File: src/rtl/spi_frame_reader.sv
// SPI master that reads one stored frame (CAPTURE_READ preamble, then data bytes)
// and streams the received bytes out on a valid/ready byte interface.
module spi_frame_reader #(
  parameter int CLK_DIV       = 1,
  parameter int PREAMBLE_CLKS = 8,
  parameter int GAP_CYCLES    = 1,
  parameter int FRAME_BYTES   = 9
) (
  input  logic       SYSCLK,
  input  logic       NSYSRESET,
  input  logic       START,
  input  logic       SPI_MISO,
  output logic       SPI_CLK,
  output logic       CAPTURE_READ,
  output logic [7:0] PIX_DATA,
  output logic       PIX_VALID,
  input  logic       PIX_READY,
  output logic       BUSY,
  output logic       DONE,
  output logic [2:0] state_dbg
);

  // Byte stream handshake: a byte moves on any rising SYSCLK edge where
  // PIX_VALID && PIX_READY; PIX_DATA is held while PIX_VALID is high and
  // PIX_VALID never depends combinationally on PIX_READY.

  typedef enum logic [2:0] {IDLE, SETUP, PREAMBLE, GAP, SHIFT, FINISH} state_t;

  localparam int BW = $clog2(FRAME_BYTES + 1);
  localparam int PW = $clog2(PREAMBLE_CLKS + 1);
  localparam logic [7:0]    DIV_LAST   = 8'(CLK_DIV - 1);
  localparam logic [7:0]    GAP_LAST   = 8'(GAP_CYCLES - 1);
  localparam logic [PW-1:0] PULSE_LAST = PW'(PREAMBLE_CLKS - 1);
  localparam logic [PW-1:0] PULSE_ALL  = PW'(PREAMBLE_CLKS);
  localparam logic [BW-1:0] BYTE_LAST  = BW'(FRAME_BYTES - 1);

  state_t        state;
  logic [7:0]    phase_cnt;
  logic [PW-1:0] pulse_cnt;
  logic [2:0]    bit_cnt;
  logic [BW-1:0] byte_cnt;
  logic [6:0]    shreg;
  logic          phase_end;
  logic          stall;

  assign phase_end = (phase_cnt == DIV_LAST);
  // The 8th pulse would load a byte on top of one the consumer has not taken.
  assign stall     = PIX_VALID && !PIX_READY && (bit_cnt == 3'd7);
  assign state_dbg = state;

  always_ff @(posedge SYSCLK or negedge NSYSRESET) begin
    if (!NSYSRESET) begin
      state        <= IDLE;
      SPI_CLK      <= 1'b0;
      CAPTURE_READ <= 1'b0;
      PIX_DATA     <= 8'h00;
      PIX_VALID    <= 1'b0;
      BUSY         <= 1'b0;
      DONE         <= 1'b0;
      phase_cnt    <= 8'd0;
      pulse_cnt    <= '0;
      bit_cnt      <= 3'd0;
      byte_cnt     <= '0;
      shreg        <= 7'd0;
    end else begin
      DONE <= 1'b0;
      if (PIX_VALID && PIX_READY) PIX_VALID <= 1'b0;

      case (state)
        IDLE: begin
          if (START) begin
            state        <= SETUP;
            CAPTURE_READ <= 1'b1;
            BUSY         <= 1'b1;
            phase_cnt    <= 8'd0;
            pulse_cnt    <= '0;
            bit_cnt      <= 3'd0;
            byte_cnt     <= '0;
          end
        end

        SETUP: begin
          state     <= PREAMBLE;
          SPI_CLK   <= 1'b1;
          phase_cnt <= 8'd0;
        end

        PREAMBLE: begin
          if (phase_end) begin
            phase_cnt <= 8'd0;
            if (SPI_CLK) begin
              SPI_CLK   <= 1'b0;
              pulse_cnt <= pulse_cnt + 1'b1;
              if (pulse_cnt == PULSE_LAST) CAPTURE_READ <= 1'b0;
            end else if (pulse_cnt == PULSE_ALL) begin
              if (GAP_CYCLES == 0) begin
                state   <= SHIFT;
                SPI_CLK <= 1'b1;
              end else begin
                state <= GAP;
              end
            end else begin
              SPI_CLK <= 1'b1;
            end
          end else begin
            phase_cnt <= phase_cnt + 8'd1;
          end
        end

        GAP: begin
          if (phase_cnt == GAP_LAST) begin
            phase_cnt <= 8'd0;
            state     <= SHIFT;
            SPI_CLK   <= 1'b1;
          end else begin
            phase_cnt <= phase_cnt + 8'd1;
          end
        end

        SHIFT: begin
          if (phase_end) begin
            if (SPI_CLK) begin
              // End of a high phase: this edge samples MISO.
              phase_cnt <= 8'd0;
              SPI_CLK   <= 1'b0;
              shreg     <= {shreg[5:0], SPI_MISO};
              bit_cnt   <= bit_cnt + 3'd1;
              if (bit_cnt == 3'd7) begin
                PIX_DATA  <= {shreg, SPI_MISO};
                PIX_VALID <= 1'b1;
                byte_cnt  <= byte_cnt + 1'b1;
                if (byte_cnt == BYTE_LAST) state <= FINISH;
              end
            end else if (!stall) begin
              phase_cnt <= 8'd0;
              SPI_CLK   <= 1'b1;
            end
          end else begin
            phase_cnt <= phase_cnt + 8'd1;
          end
        end

        FINISH: begin
          if (PIX_VALID && PIX_READY) begin
            state <= IDLE;
            DONE  <= 1'b1;
            BUSY  <= 1'b0;
          end
        end

        default: state <= IDLE;
      endcase
    end
  end

endmodule

File: config.mk
export PLATFORM = ihp-sg13g2
export DESIGN_NAME = spi_frame_reader
export DESIGN_NICKNAME = d
export VERILOG_FILES = /design/src/rtl/spi_frame_reader.sv
export SDC_FILE = /design/constraint.sdc
export NUM_CORES = 1
export LEC_CHECK = 0
export BUFFER_PORTS_ARGS = -buffer_cell sg13g2_buf_4
export CAP_MARGIN = 0
export CORE_MARGIN = 20
export CORE_UTILIZATION = 55
export DETAILED_ROUTE_END_ITERATION = 16
export HOLD_SLACK_MARGIN = 0.15
export PLACE_DENSITY = 0.82
export SLEW_MARGIN = 15
export SYNTH_ARGS = -nofsm -noshare
export SYNTH_HDL_FRONTEND = slang
export SYNTH_SLANG_ARGS = --single-unit
File: constraint.sdc
create_clock -name SYSCLK -period 2.1 [get_ports SYSCLK]
set_input_delay 0.42 -clock SYSCLK [delete_from_list [all_inputs] [get_ports SYSCLK]]
set_output_delay 0.42 -clock SYSCLK [all_outputs]
set_load 0.01 [all_outputs]
* Word level (Yosys, flattened, before mapping)
Index checks and enable logic that the tools add are counted.
** Storage, ports and cells
- Register bits :: 42
- Input bits :: 5
- Output and inout bits :: 16
- Logic and storage cells :: 111
** Operators by class
- Add/sub/neg operators :: 4
- Equality and inequality tests :: 22
- Mux-type cells :: 51
- Reduce and logical (&&, ||, !) cells :: 22
** Operators by type and width (count)
- two-way mux 8 bit :: 5
- two-way mux 3 bit :: 13
- one-hot mux 8 bit (4 select lines) :: 1
- two-way mux 4 bit :: 6
- != test 2 bit (second input constant) :: 12
- two-way mux 1 bit :: 19
- one-hot mux 3 bit (6 select lines) :: 1
- one-hot mux 4 bit (2 select lines) :: 2
- AND reduction 4 bit :: 4
- AND reduction 10 bit :: 1
- AND reduction 5 bit :: 2
- == test 3 bit (second input constant) :: 3
- AND reduction 3 bit :: 3
- adder 4 x 1 -> 4 bit (second input constant) :: 2
- adder 8 x 1 -> 8 bit (second input constant) :: 1
- == test 4 bit (second input constant) :: 2
- logical NOT 8 bit :: 1
- == test 3 x 2 -> 1 bit (second input constant) :: 2
- one-hot mux 3 bit (2 select lines) :: 1
- nonzero test 2 bit :: 3
- nonzero test 5 bit :: 1
- == test 4 x 3 -> 1 bit (second input constant) :: 1
- != test 4 bit (second input constant) :: 1
- one-hot mux 1 bit (2 select lines) :: 2
- 8 further kinds :: 10

* Longest topological paths before layout
Gate-level depths: netlist (run 1).
- Word-level depth :: 7
- Mapped depth :: 7
- Depth with buffers taken out :: 5

* Worst setup path after synthesis (run 1)
OpenSTA, ideal clock, no wires.
- Kind :: input -> register
- Start point :: input PIX_READY
- End point :: register phase_cnt[1]
- Library setup time :: 0.130 ns
- Arrival :: 0.990 ns
- Data required time :: 1.970 ns
- Path slack :: 0.979 ns
- Cell stages on the path :: 5
- Path buffers :: 0
- Cell sequence :: nand2b_1 -> nor2_1 -> nand3_1 -> o21ai_1 -> o21ai_1
** Between the ends
- Word-level cells in the longest chain between the ends :: 5
** Ends and longest elaborated chain
- start, declared :: RTL line 17 : input logic PIX_READY,
- logical NOT 1 bit :: RTL line 48 : assign stall = PIX_VALID && !PIX_READY && (bit_cnt == 3'd7);
- logical AND 1 bit (2 in series) :: RTL line 48
- != test 4 bit (no line)
- AND reduction 3 bit (no line)
- end signal, assigned :: RTL line 106 : phase_cnt <= phase_cnt + 8'd1;
- end signal, assigned :: RTL line 116 : phase_cnt <= phase_cnt + 8'd1;
- end signal, assigned :: RTL line 139 : phase_cnt <= phase_cnt + 8'd1;
- end, declared :: RTL line 38 : logic [7:0] phase_cnt;
Every way passes these cells.
A chain may end at the register's enable or synchronous reset.

* Final worst setup path (run 1)
- Start point :: register phase_cnt[0]
- End point :: register byte_cnt[3]
** Between the ends
- Word-level cells in the longest chain between the ends :: 3
** Ends and longest elaborated chain
- logical NOT 8 bit :: RTL line 46 : assign phase_end = (phase_cnt == DIV_LAST);
- != test 2 bit (no line)
- AND reduction 5 bit (no line)
- end signal, assigned :: RTL line 131 : byte_cnt <= byte_cnt + 1'b1;
- end, declared :: RTL line 41 : logic [BW-1:0] byte_cnt;
Every way passes these cells.

==> results.md, run 1 <==
- Yosys warns: 1
- Gr ovfl total: 0
- Leakage: 168 nW
- CTS Sinks: 42
- NetSw: 608 uW
- Remaining antenna violation count: 0
- Critical Path RT: 2.19 ns
- TritonCTS clock tree: done
- Drt first pass iters: 4
- IO buf count: 20
- Via/cell ratio: 6.47
- Post-Layout Cell Count: 252
- Clock buffer count from CTS: 9
- All-Layer GR Usage: 0.0571
- Cts repair resizes: 0
- Total Nets Final: 253
- Clock share of power: 0.159
- Via Count: 1631
- Core Footprint: 6550 sq um
- P_int: 1.61 mW
- RD Place Congestion: 0.484
- Maxcap violations: 0
- DIE AREA: 15200 sq um
- HPWL after detailed placement: 4390 um
- Peak supply drop: 0.00724 V
- Pins over their fanout limit: 0
- Final Hold Fails: 0
- Layout cell share with drive strength beyond 1: 0.139
- Register share of total power: 0.592
- Synthesized instance count: 211
- I/O pin count: 21
- RSZ-0062 raised after global routing: no
- Largest net degree at the start of global routing: 9
- Final Util: 0.651
- Max FO, Critical Path: 7
- Die width: 123 um
- Period utilisation layout: 0.680
- DIE HEIGHT: 123 um
- Critical Path Start Type: register
- Post-Syn Area per Cell: 18.0 sq um
- Max Clk Rate: 701 MHz
- Seq/Total Area, Yosys: 0.541
- Status: finished, final reports clean
- Well Taps: 0
- Clock Latency Late Sink: 0.22 ns
- Measured slew at the worst slew-check pin: 0.359 ns
- Slew margin rel.: 0.857
- Finish-stage setup viols: 0
- Cells after DPL: 237
- FILL cells: 320
- CTS HTree Levels: 3
- Combinational power share: 0.250
- # rows: 21
- Syn_nets: 216
- Post-CTS Setup Bufs: 0
- Fin crit period: 1.43 ns
- Vias in the first global route: 1656
- Max Slew Vio Count: 0
- Worst Path Arrival: 1.52 ns
- Worst Skew: 0.00432 ns
- Sum Neg Setup Slack: 0 ns
- Clock root cell: buf_4
- Clock Tree Buf Depth: 2
- Total power: 2.22 mW
- Initial core utilization: 0.580
- Pre-CTS WS: 0.711 ns
- ANT cells: 0
- Area Overhead vs Synth: 12.2%
- Worst-path clk slew: 0.05 ns
- DRC viols: 0
- Hold bufs inserted after CTS: 0
- Post-synthesis cell area: 3800 sq um
- Hold Path Class: reg -> reg
- Final worst-path setup slack: 0.673 ns
- Distinct cells, synth: 29
- Sw Share: 0.275
- Setup crit end kind: register
- Antenna violations before repair: 0
- PD cells: 520 nW/um^2
- Yosys reg bits: 42
- Setup CP Type: reg -> reg
- First-pass GRT wire length: 9860 um
- Iteration-0 DRC Markers: 117
- Wirelength per Cell: 23.9 um
- DRT Wirelength: 6020 um
## power groups by stage
stage               sequential (mW)  clock [mW]  combinational [mW]
CTS                            1.31       0.360               0.553
floorplan                      1.31           0               0.410
global placement               1.32           0               0.536
finish                         1.31       0.352               0.553
detailed placement             1.33           0               0.546
global route                   1.32       0.390               0.624
## critical path, stage by stage (launching register included)
cell and delay, ns:
dfrbpq_1 0.24, nor4_2 0.19, nand2_2 0.15, nor2_1 0.25, buf_1 0.23, nand2_1 0.13
o21ai_1 0.11
## layout by cell type (no fill, tap or decap), types with 2 or more instances in the layout
| master | instances |
|---|---|
| a21oi_1 | 12 |
| nor2_1 | 20 |
| nor4_2 | 2 |
| buf_1 | 13 |
| nor3_2 | 2 |
| and2_1 | 4 |
| or4_1 | 2 |
| a22oi_1 | 2 |
| xor2_1 | 2 |
| nand3b_1 | 2 |
| nand2_1 | 15 |
| nor3_1 | 3 |
| nand3_1 | 12 |
| dfrbpq_1 | 42 |
| buf_4 | 29 |
| and3_1 | 4 |
| mux2_1 | 17 |
| nor4_1 | 3 |
| nor2b_1 | 2 |
| inv_1 | 10 |
| nand2b_1 | 11 |
| o21ai_1 | 37 |
## layer usage
metal | vias to the layer above | wire (um) | track usage | part of all wire
Metal5 | - | 0 | 0 | 0
Metal3 | 19 | 2620 | 0.0858 | 0.44
Metal4 | 0 | 103 | 0 | 0.017
Metal2 | 753 | 3290 | 0.151 | 0.55
Metal1 | 859 | - | - | -
## state kept, by name, summed over array words and instances, names as in the netlist
signal and cells:
SPI_CLK 1, BUSY 1, bit_cnt 3, state_dbg 3, shreg 7, CAPTURE_READ 1
pulse_cnt 4, PIX_DATA 8, phase_cnt 8, byte_cnt 4, PIX_VALID 1, DONE 1
## final timing paths
check	startpoint	cells after the start	slack, ns	end
hold / removal	BUSY	2	0.31	BUSY
setup reg to reg	phase_cnt[0]	6	0.67	byte_cnt[3]
min in group asynchronous	NSYSRESET	1	0.40	bit_cnt[0]
max in group asynchronous	NSYSRESET	3	1.17	state_dbg[1]
setup / recovery	phase_cnt[0]	6	0.67	byte_cnt[3]
hold reg to reg	BUSY	2	0.31	BUSY
## layout make-up
type	count	area, sq um	share of cell area
Clock buffer	9	131	0.0306
Clock inverter	6	32.7	0.00766
Inverter	4	21.8	0.00511
Multi-Input combinational cell	158	1640	0.384
Sequential cell	42	2060	0.483
Timing Repair Buffer	33	385	0.0902
## per-stage QoR
step                      instance area, sq um  hold slack [ns]
after global routing                      4260            0.326
final                                     4260            0.310
after global placement                    4100            0.296
after CTS                                 4260            0.312
after floorplan                           3800            0.278
after detailed placement                  4100            0.300
## cell families after synthesis
family,count (synthesis),synth area share
simple gates,86,0.212
compound gates,52,0.126
flops,42,0.541
mux,17,0.0811
buf+inv,11,0.0282
xor+xnor,3,0.0115
## synth_stat cells (all sizes together)
cell type,n,share of area
a21o,1,0.0033
a21oi,12,0.029
a22oi,2,0.0057
and2,4,0.0095
and3,4,0.013
and4,1,0.0038
buf,7,0.022
dfrbpq,42,0.54
inv,4,0.0057
mux2,17,0.081
nand2,16,0.032
nand2b,11,0.026
nand3,12,0.029
nand3b,2,0.0067
nand4,1,0.0029
nor2,21,0.041
nor2b,2,0.0048
nor3,5,0.016
nor4,5,0.020
o21ai,37,0.088
or4,2,0.0076
xnor2,1,0.0038
xor2,2,0.0076
Note: power is estimated with default switching activity, not from simulation.
==> run 2, diff against run 1 <==
clock period = 1.4 ns   (was 2.1 ns; I/O delays follow)
==> results.md, run 2 (synthesis gave the netlist of run 1 again) <==
- Status: finished, final reports clean (unchanged)
- Sum Neg Setup Slack: 0 ns (unchanged)
- Commonest cells after routing, fill and taps aside: 42 x dfrbpq_1, 37 x o21ai_1, 29 x buf_4 (unchanged)
- ANT cells: 0 (unchanged)
- CTS Sinks: 42 (unchanged)
- Max Clk Rate: 823 MHz (was 701 MHz)
- Slowest cell on crit path: o21ai_1 (was nor2_1)
- Slew margin rel.: 0.859 (was 0.857)
- RD Place Congestion: 0.485 (was 0.484)
- # rows: 21 (unchanged)
- Fin crit period: 1.21 ns (was 1.43 ns)
- Area of the multi-input gates: 1640 sq um (unchanged)
- Via Count: 1641 (was 1631)
- CTS HTree Levels: 3 (unchanged)
- Crit-path leading delay family: compound AO/OA/AOI/OAI gates (was simple AND/OR/NAND/NOR gates)
- PD cells: 766 nW/um^2 (was 520 nW/um^2)
- I/O pin count: 21 (unchanged)
- Crit-path max cell delay: 0.32 ns (was 0.25 ns)
- Cts repair resizes: 0 (unchanged)
- IO buf count: 20 (unchanged)
- Measured slew at the worst slew-check pin: 0.354 ns (was 0.359 ns)
- Well Taps: 0 (unchanged)
- Post-CTS Setup Bufs: 0 (unchanged)
- Setup crit end kind: register (unchanged)
- FILL cells: 332 (was 320)
- Metal3 Wirelength: 2520 um (was 2620 um)
- Critical Path Start Type: register (unchanged)
- Register area: 2060 sq um (unchanged)
- Max FO, Critical Path: 6 (was 7)
- Post-Layout Cell Count: 259 (was 252)
- TritonCTS clock tree: done (unchanged)
- DRC viols: 0 (unchanged)
- Hold bufs inserted after CTS: 0 (unchanged)
- Wirelength per Cell: 22.8 um (was 23.9 um)
- Leakage: 162 nW (was 168 nW)
- CP bufs+invs: 0 (was 1)
- DIE AREA: 15200 sq um (unchanged)
- Peak supply drop: 0.00795 V (was 0.00724 V)
- Hold Path Class: in -> async (was reg -> reg)
- Final Hold Fails: 0 (unchanged)
- Finish-stage setup viols: 0 (unchanged)
- Die width: 123 um (unchanged)
- CP cell instances: nand3_1, nor2_1, nand3_1, o21ai_1, o21ai_1 (was nor4_2, nand2_2, nor2_1, buf_1, nand2_1, o21ai_1)
- Setup CP Type: reg -> reg (unchanged)
- Metal4 wire len: 112 um (was 103 um)
- Clock Tree Buf Depth: 2 (unchanged)
- Drt first pass iters: 6 (was 4)
- Antenna violations before repair: 0 (unchanged)
- Clock Latency Late Sink: 0.22 ns (about the same)
- HPWL after detailed placement: 4520 um (was 4390 um)
- First-pass GRT wire length: 9810 um (was 9860 um)
- Worst Skew: 0.00391 ns (was 0.00432 ns)
- Worst Path Arrival: 1.31 ns (was 1.52 ns)
- Via/cell ratio: 6.34 (was 6.47)
- Initial core utilization: 0.580 (unchanged)
- Pins over their fanout limit: 0 (unchanged)
- Core Footprint: 6550 sq um (unchanged)
- RSZ-0062 raised after global routing: no (unchanged)
- Largest net degree at the start of global routing: 9 (unchanged)
- Cells after DPL: 244 (was 237)
- Max Used Layer: Metal4 (unchanged)
- Total power: 3.31 mW (was 2.22 mW)
- Critical Path RT: 1.50 ns (was 2.19 ns)
- Gr ovfl total: 0 (unchanged)
- Vias in the first global route: 1668 (was 1656)
- Layout cell share with drive strength beyond 1: 0.147 (was 0.139)
- Maxcap violations: 0 (unchanged)
- Worst-path clk slew: 0.04 ns (was 0.05 ns)
- Total Nets Final: 260 (was 253)
- DIE HEIGHT: 123 um (unchanged)
- Iteration-0 DRC Markers: 158 (was 117)
- DRT Wirelength: 5900 um (was 6020 um)
- DRT Metal2 WL: 3270 um (was 3290 um)
- Area Overhead vs Synth: 13.7% (was 12.2%)
- Clock buffer count from CTS: 9 (unchanged)
- All-Layer GR Usage: 0.0559 (was 0.0571)
- Remaining antenna violation count: 0 (unchanged)
- Commonest non-fill, non-tap cell in the layout: dfrbpq_1 (unchanged)
- Period utilisation layout: 0.868 (was 0.680)
- Clock root cell: buf_4 (unchanged)
- Top flop regs: PIX_DATA (8), phase_cnt (8), shreg (7) (unchanged)
- Max Slew Vio Count: 0 (unchanged)
run 2: changes by cell type in the layout (fill, tap and decap cells not counted):
cell,delta
buf_2,+3
buf_1,+4
run 2: per-stage QoR:
| step | setup slack, ns | utilization | hold WS (ns) | instance area (sq um) |
|---|---|---|---|---|
| 2_1_floorplan | 0.289 | - | 0.278 | 3800 |
| 3_3_place_gp | 0.214 | 0.634 | 0.295 | 4160 |
| 3_5_place_dp | 0.191 | 0.634 | 0.295 | 4160 |
| 5_1_grt | 0.0675 | 0.659 | 0.229 | 4320 |
| 6_report | 0.185 | 0.659 | 0.250 | 4320 |
| 4_1_cts | 0.206 | 0.659 | 0.246 | 4320 |
run 2: power by group:
part | internal, mW | switching, mW
combinational | 0.328 | 0.500
sequential | 1.84 | 0.124
clock | 0.249 | 0.265
total | 2.42 | 0.888
run 2: routing by layer:
layer   track usage  up-vias
Metal1            -      873
Metal2        0.149      737
Metal3       0.0826       31
Metal4            0        0
Metal5            0        -
run 2: path summary, 6_finish.rpt:
kind	startpoint	end	slack, ns	cells after the start
worst max-delay path	bit_cnt[0]	phase_cnt[4]	0.19	5
worst min-delay path	NSYSRESET	CAPTURE_READ	0.25	1
worst max register to register	bit_cnt[0]	phase_cnt[4]	0.19	5
worst min register to register	byte_cnt[3]	byte_cnt[3]	0.31	2
max in group asynchronous	NSYSRESET	PIX_DATA[5]	0.76	3
min in group SYSCLK	SPI_MISO	shreg[0]	0.25	2
run 2: cell type report:
type                       instances  area share
sequential                        42       0.476
multi-input combinational        158       0.379
timing repair buffer              40       0.102
clock buffer                       9      0.0302
clock inverter                     6     0.00756
inverter                           4     0.00504
run 2: worst reg2reg max path: stages (launching register included):
cell	delay, ns
dfrbpq_1	0.25
nand3_1	0.18
nor2_1	0.11
nand3_1	0.11
o21ai_1	0.32
o21ai_1	0.13
==> run 3, diff against run 2 <==
CORE_UTILIZATION = 40   (was 55)
PLACE_DENSITY = 0.64   (was 0.82)
==> results.md, run 3 (synthesis gave the netlist of run 1 again) <==
- Final worst-path setup slack: 0.158 ns (was 0.185 ns)
- Area of the multi-input gates: 1640 sq um (unchanged)
- Via Count: 1619 (was 1641)
- Gr ovfl total: 0 (unchanged)
- Core Footprint: 9160 sq um (was 6550 sq um)
- TritonCTS clock tree: done (unchanged)
- Placed cell area: 4160 sq um (unchanged)
- Iteration-0 DRC Markers: 78 (was 158)
- Pre-CTS WS: 0.177 ns (was 0.191 ns)
- Top flop regs: PIX_DATA (8), phase_cnt (8), shreg (7) (unchanged)
- Fin crit period: 1.24 ns (was 1.21 ns)
- Hold Path Class: in -> reg (was in -> async)
- Pins over their fanout limit: 0 (unchanged)
- CTS Sinks: 42 (unchanged)
- Period utilisation layout: 0.887 (was 0.868)
- Register area: 2060 sq um (unchanged)
- Worst-path clk slew: 0.05 ns (was 0.04 ns)
- Slowest cell on crit path: o21ai_1 (unchanged)
- Slew margin rel.: 0.846 (was 0.859)
- Measured slew at the worst slew-check pin: 0.386 ns (was 0.354 ns)
- RSZ-0062 raised after global routing: no (unchanged)
- Crit-path max cell delay: 0.34 ns (was 0.32 ns)
- Commonest cells after routing, fill and taps aside: 42 x dfrbpq_1, 37 x o21ai_1, 29 x buf_4 (unchanged)
- DRT Wirelength: 6180 um (was 5900 um)
- Max Clk Rate: 805 MHz (was 823 MHz)
- Drt first pass iters: 4 (was 6)
- Finish-stage setup viols: 0 (unchanged)
- Area Overhead vs Synth: 13.7% (unchanged)
- Commonest non-fill, non-tap cell in the layout: dfrbpq_1 (unchanged)
- Well Taps: 0 (unchanged)
- Clock buffer count from CTS: 9 (unchanged)
- Clock root cell: buf_4 (unchanged)
- Maxcap violations: 0 (unchanged)
- Largest net degree at the start of global routing: 9 (unchanged)
- Leakage: 324 nW (was 162 nW)
- # rows: 25 (was 21)
- All-Layer GR Usage: 0.0469 (was 0.0559)
- Final Hold Fails: 0 (unchanged)
- DIE HEIGHT: 137 um (was 123 um)
- CP cell instances: nand3_1, nor2_1, nand3_1, o21ai_1, o21ai_1 (unchanged)
- Initial core utilization: 0.415 (was 0.580)
- I/O pin count: 21 (unchanged)
- Worst Skew: 0.00917 ns (was 0.00391 ns)
- Cts repair resizes: 0 (unchanged)
- IO buf count: 20 (unchanged)
- First-pass GRT wire length: 9910 um (was 9810 um)
- Via/cell ratio: 6.25 (was 6.34)
- ANT cells: 0 (unchanged)
- Remaining antenna violation count: 0 (unchanged)
- DRC viols: 0 (unchanged)
- Worst Path Arrival: 1.34 ns (was 1.31 ns)
- Die width: 137 um (was 123 um)
- Final instance area: 4320 sq um (unchanged)
- HPWL after detailed placement: 4500 um (was 4520 um)
- Clock Tree Buf Depth: 2 (unchanged)
- Layout cell share with drive strength beyond 1: 0.147 (unchanged)
- Post-CTS Setup Bufs: 0 (unchanged)
- CTS HTree Levels: 3 (unchanged)
- FILL cells: 531 (was 332)
- Total Nets Final: 260 (unchanged)
- Setup CP Type: reg -> reg (unchanged)
- Status: finished, final reports clean (unchanged)
- Clock Latency Late Sink: 0.24 ns (was 0.22 ns)
- DIE AREA: 18900 sq um (was 15200 sq um)
- Vias in the first global route: 1635 (was 1668)
- Setup crit end kind: register (unchanged)
- Wirelength per Cell: 23.8 um (was 22.8 um)
- Antenna violations before repair: 0 (unchanged)
- Critical Path Start Type: register (unchanged)
- Max Slew Vio Count: 0 (unchanged)
- Peak supply drop: 0.00931 V (was 0.00795 V)
- Max FO, Critical Path: 6 (unchanged)
- PD cells: 776 nW/um^2 (was 766 nW/um^2)
- Sum Neg Setup Slack: 0 ns (unchanged)
- Critical Path RT: 1.50 ns (about the same)
- RD Place Congestion: 0.482 (was 0.485)
- Hold bufs inserted after CTS: 0 (unchanged)
==> run 3: cell counts in the layout (fill, tap and decap cells not counted) <==
Identical to the previous run, type by type.
==> run 3: final timing paths <==
| kind | from | endpoint | cells past startpoint | slack (ns) |
|---|---|---|---|---|
| setup reg to reg | bit_cnt[0] | phase_cnt[1] | 5 | 0.16 |
| max in group asynchronous | NSYSRESET | phase_cnt[2] | 3 | 0.76 |
| min in group asynchronous | NSYSRESET | byte_cnt[0] | 1 | 0.25 |
| hold / removal | SPI_MISO | PIX_DATA[0] | 2 | 0.24 |
| setup / recovery | bit_cnt[0] | phase_cnt[1] | 5 | 0.16 |
| hold reg to reg | phase_cnt[7] | phase_cnt[7] | 2 | 0.31 |
==> run 3: metal layers <==
| metal | up-vias | routed length (um) | part of all wire | GRT usage |
|---|---|---|---|---|
| Metal5 | - | 0 | 0 | 0 |
| Metal4 | 0 | 49 | 0.0079 | 0 |
| Metal3 | 12 | 2690 | 0.43 | 0.0752 |
| Metal2 | 731 | 3440 | 0.56 | 0.117 |
| Metal1 | 876 | - | - | - |
==> run 3: cell type report <==
cell class / count / share of cell area
clock buffers: 9 / 0.0302
clock inverters: 6 / 0.00756
inverters: 4 / 0.00504
multi-input cells: 158 / 0.379
flip-flops and latches: 42 / 0.476
repair buffers: 40 / 0.102
==> run 3: power breakdown <==
| group | internal [mW] | switching [mW] |
|---|---|---|
| combinational | 0.329 | 0.519 |
| clock | 0.249 | 0.282 |
| sequential | 1.84 | 0.130 |
| total | 2.42 | 0.930 |
==> run 3: worst max-delay path: cells and delay by family (launching register included) <==
family | cells | cell delay [ns]
compound gates | 2 | 0.48
flops | 1 | 0.25
simple gates | 3 | 0.39
==> run 3: metrics by stage <==
stage                     cells  hold slack, ns  power, mW   util
final                       259           0.245       3.35  0.471
after global routing        259           0.227       3.52  0.471
after CTS                   259           0.240       3.35  0.471
after detailed placement    244           0.297       2.83  0.454
after global placement      244           0.294       2.82  0.454
after floorplan             211           0.278       2.58      -
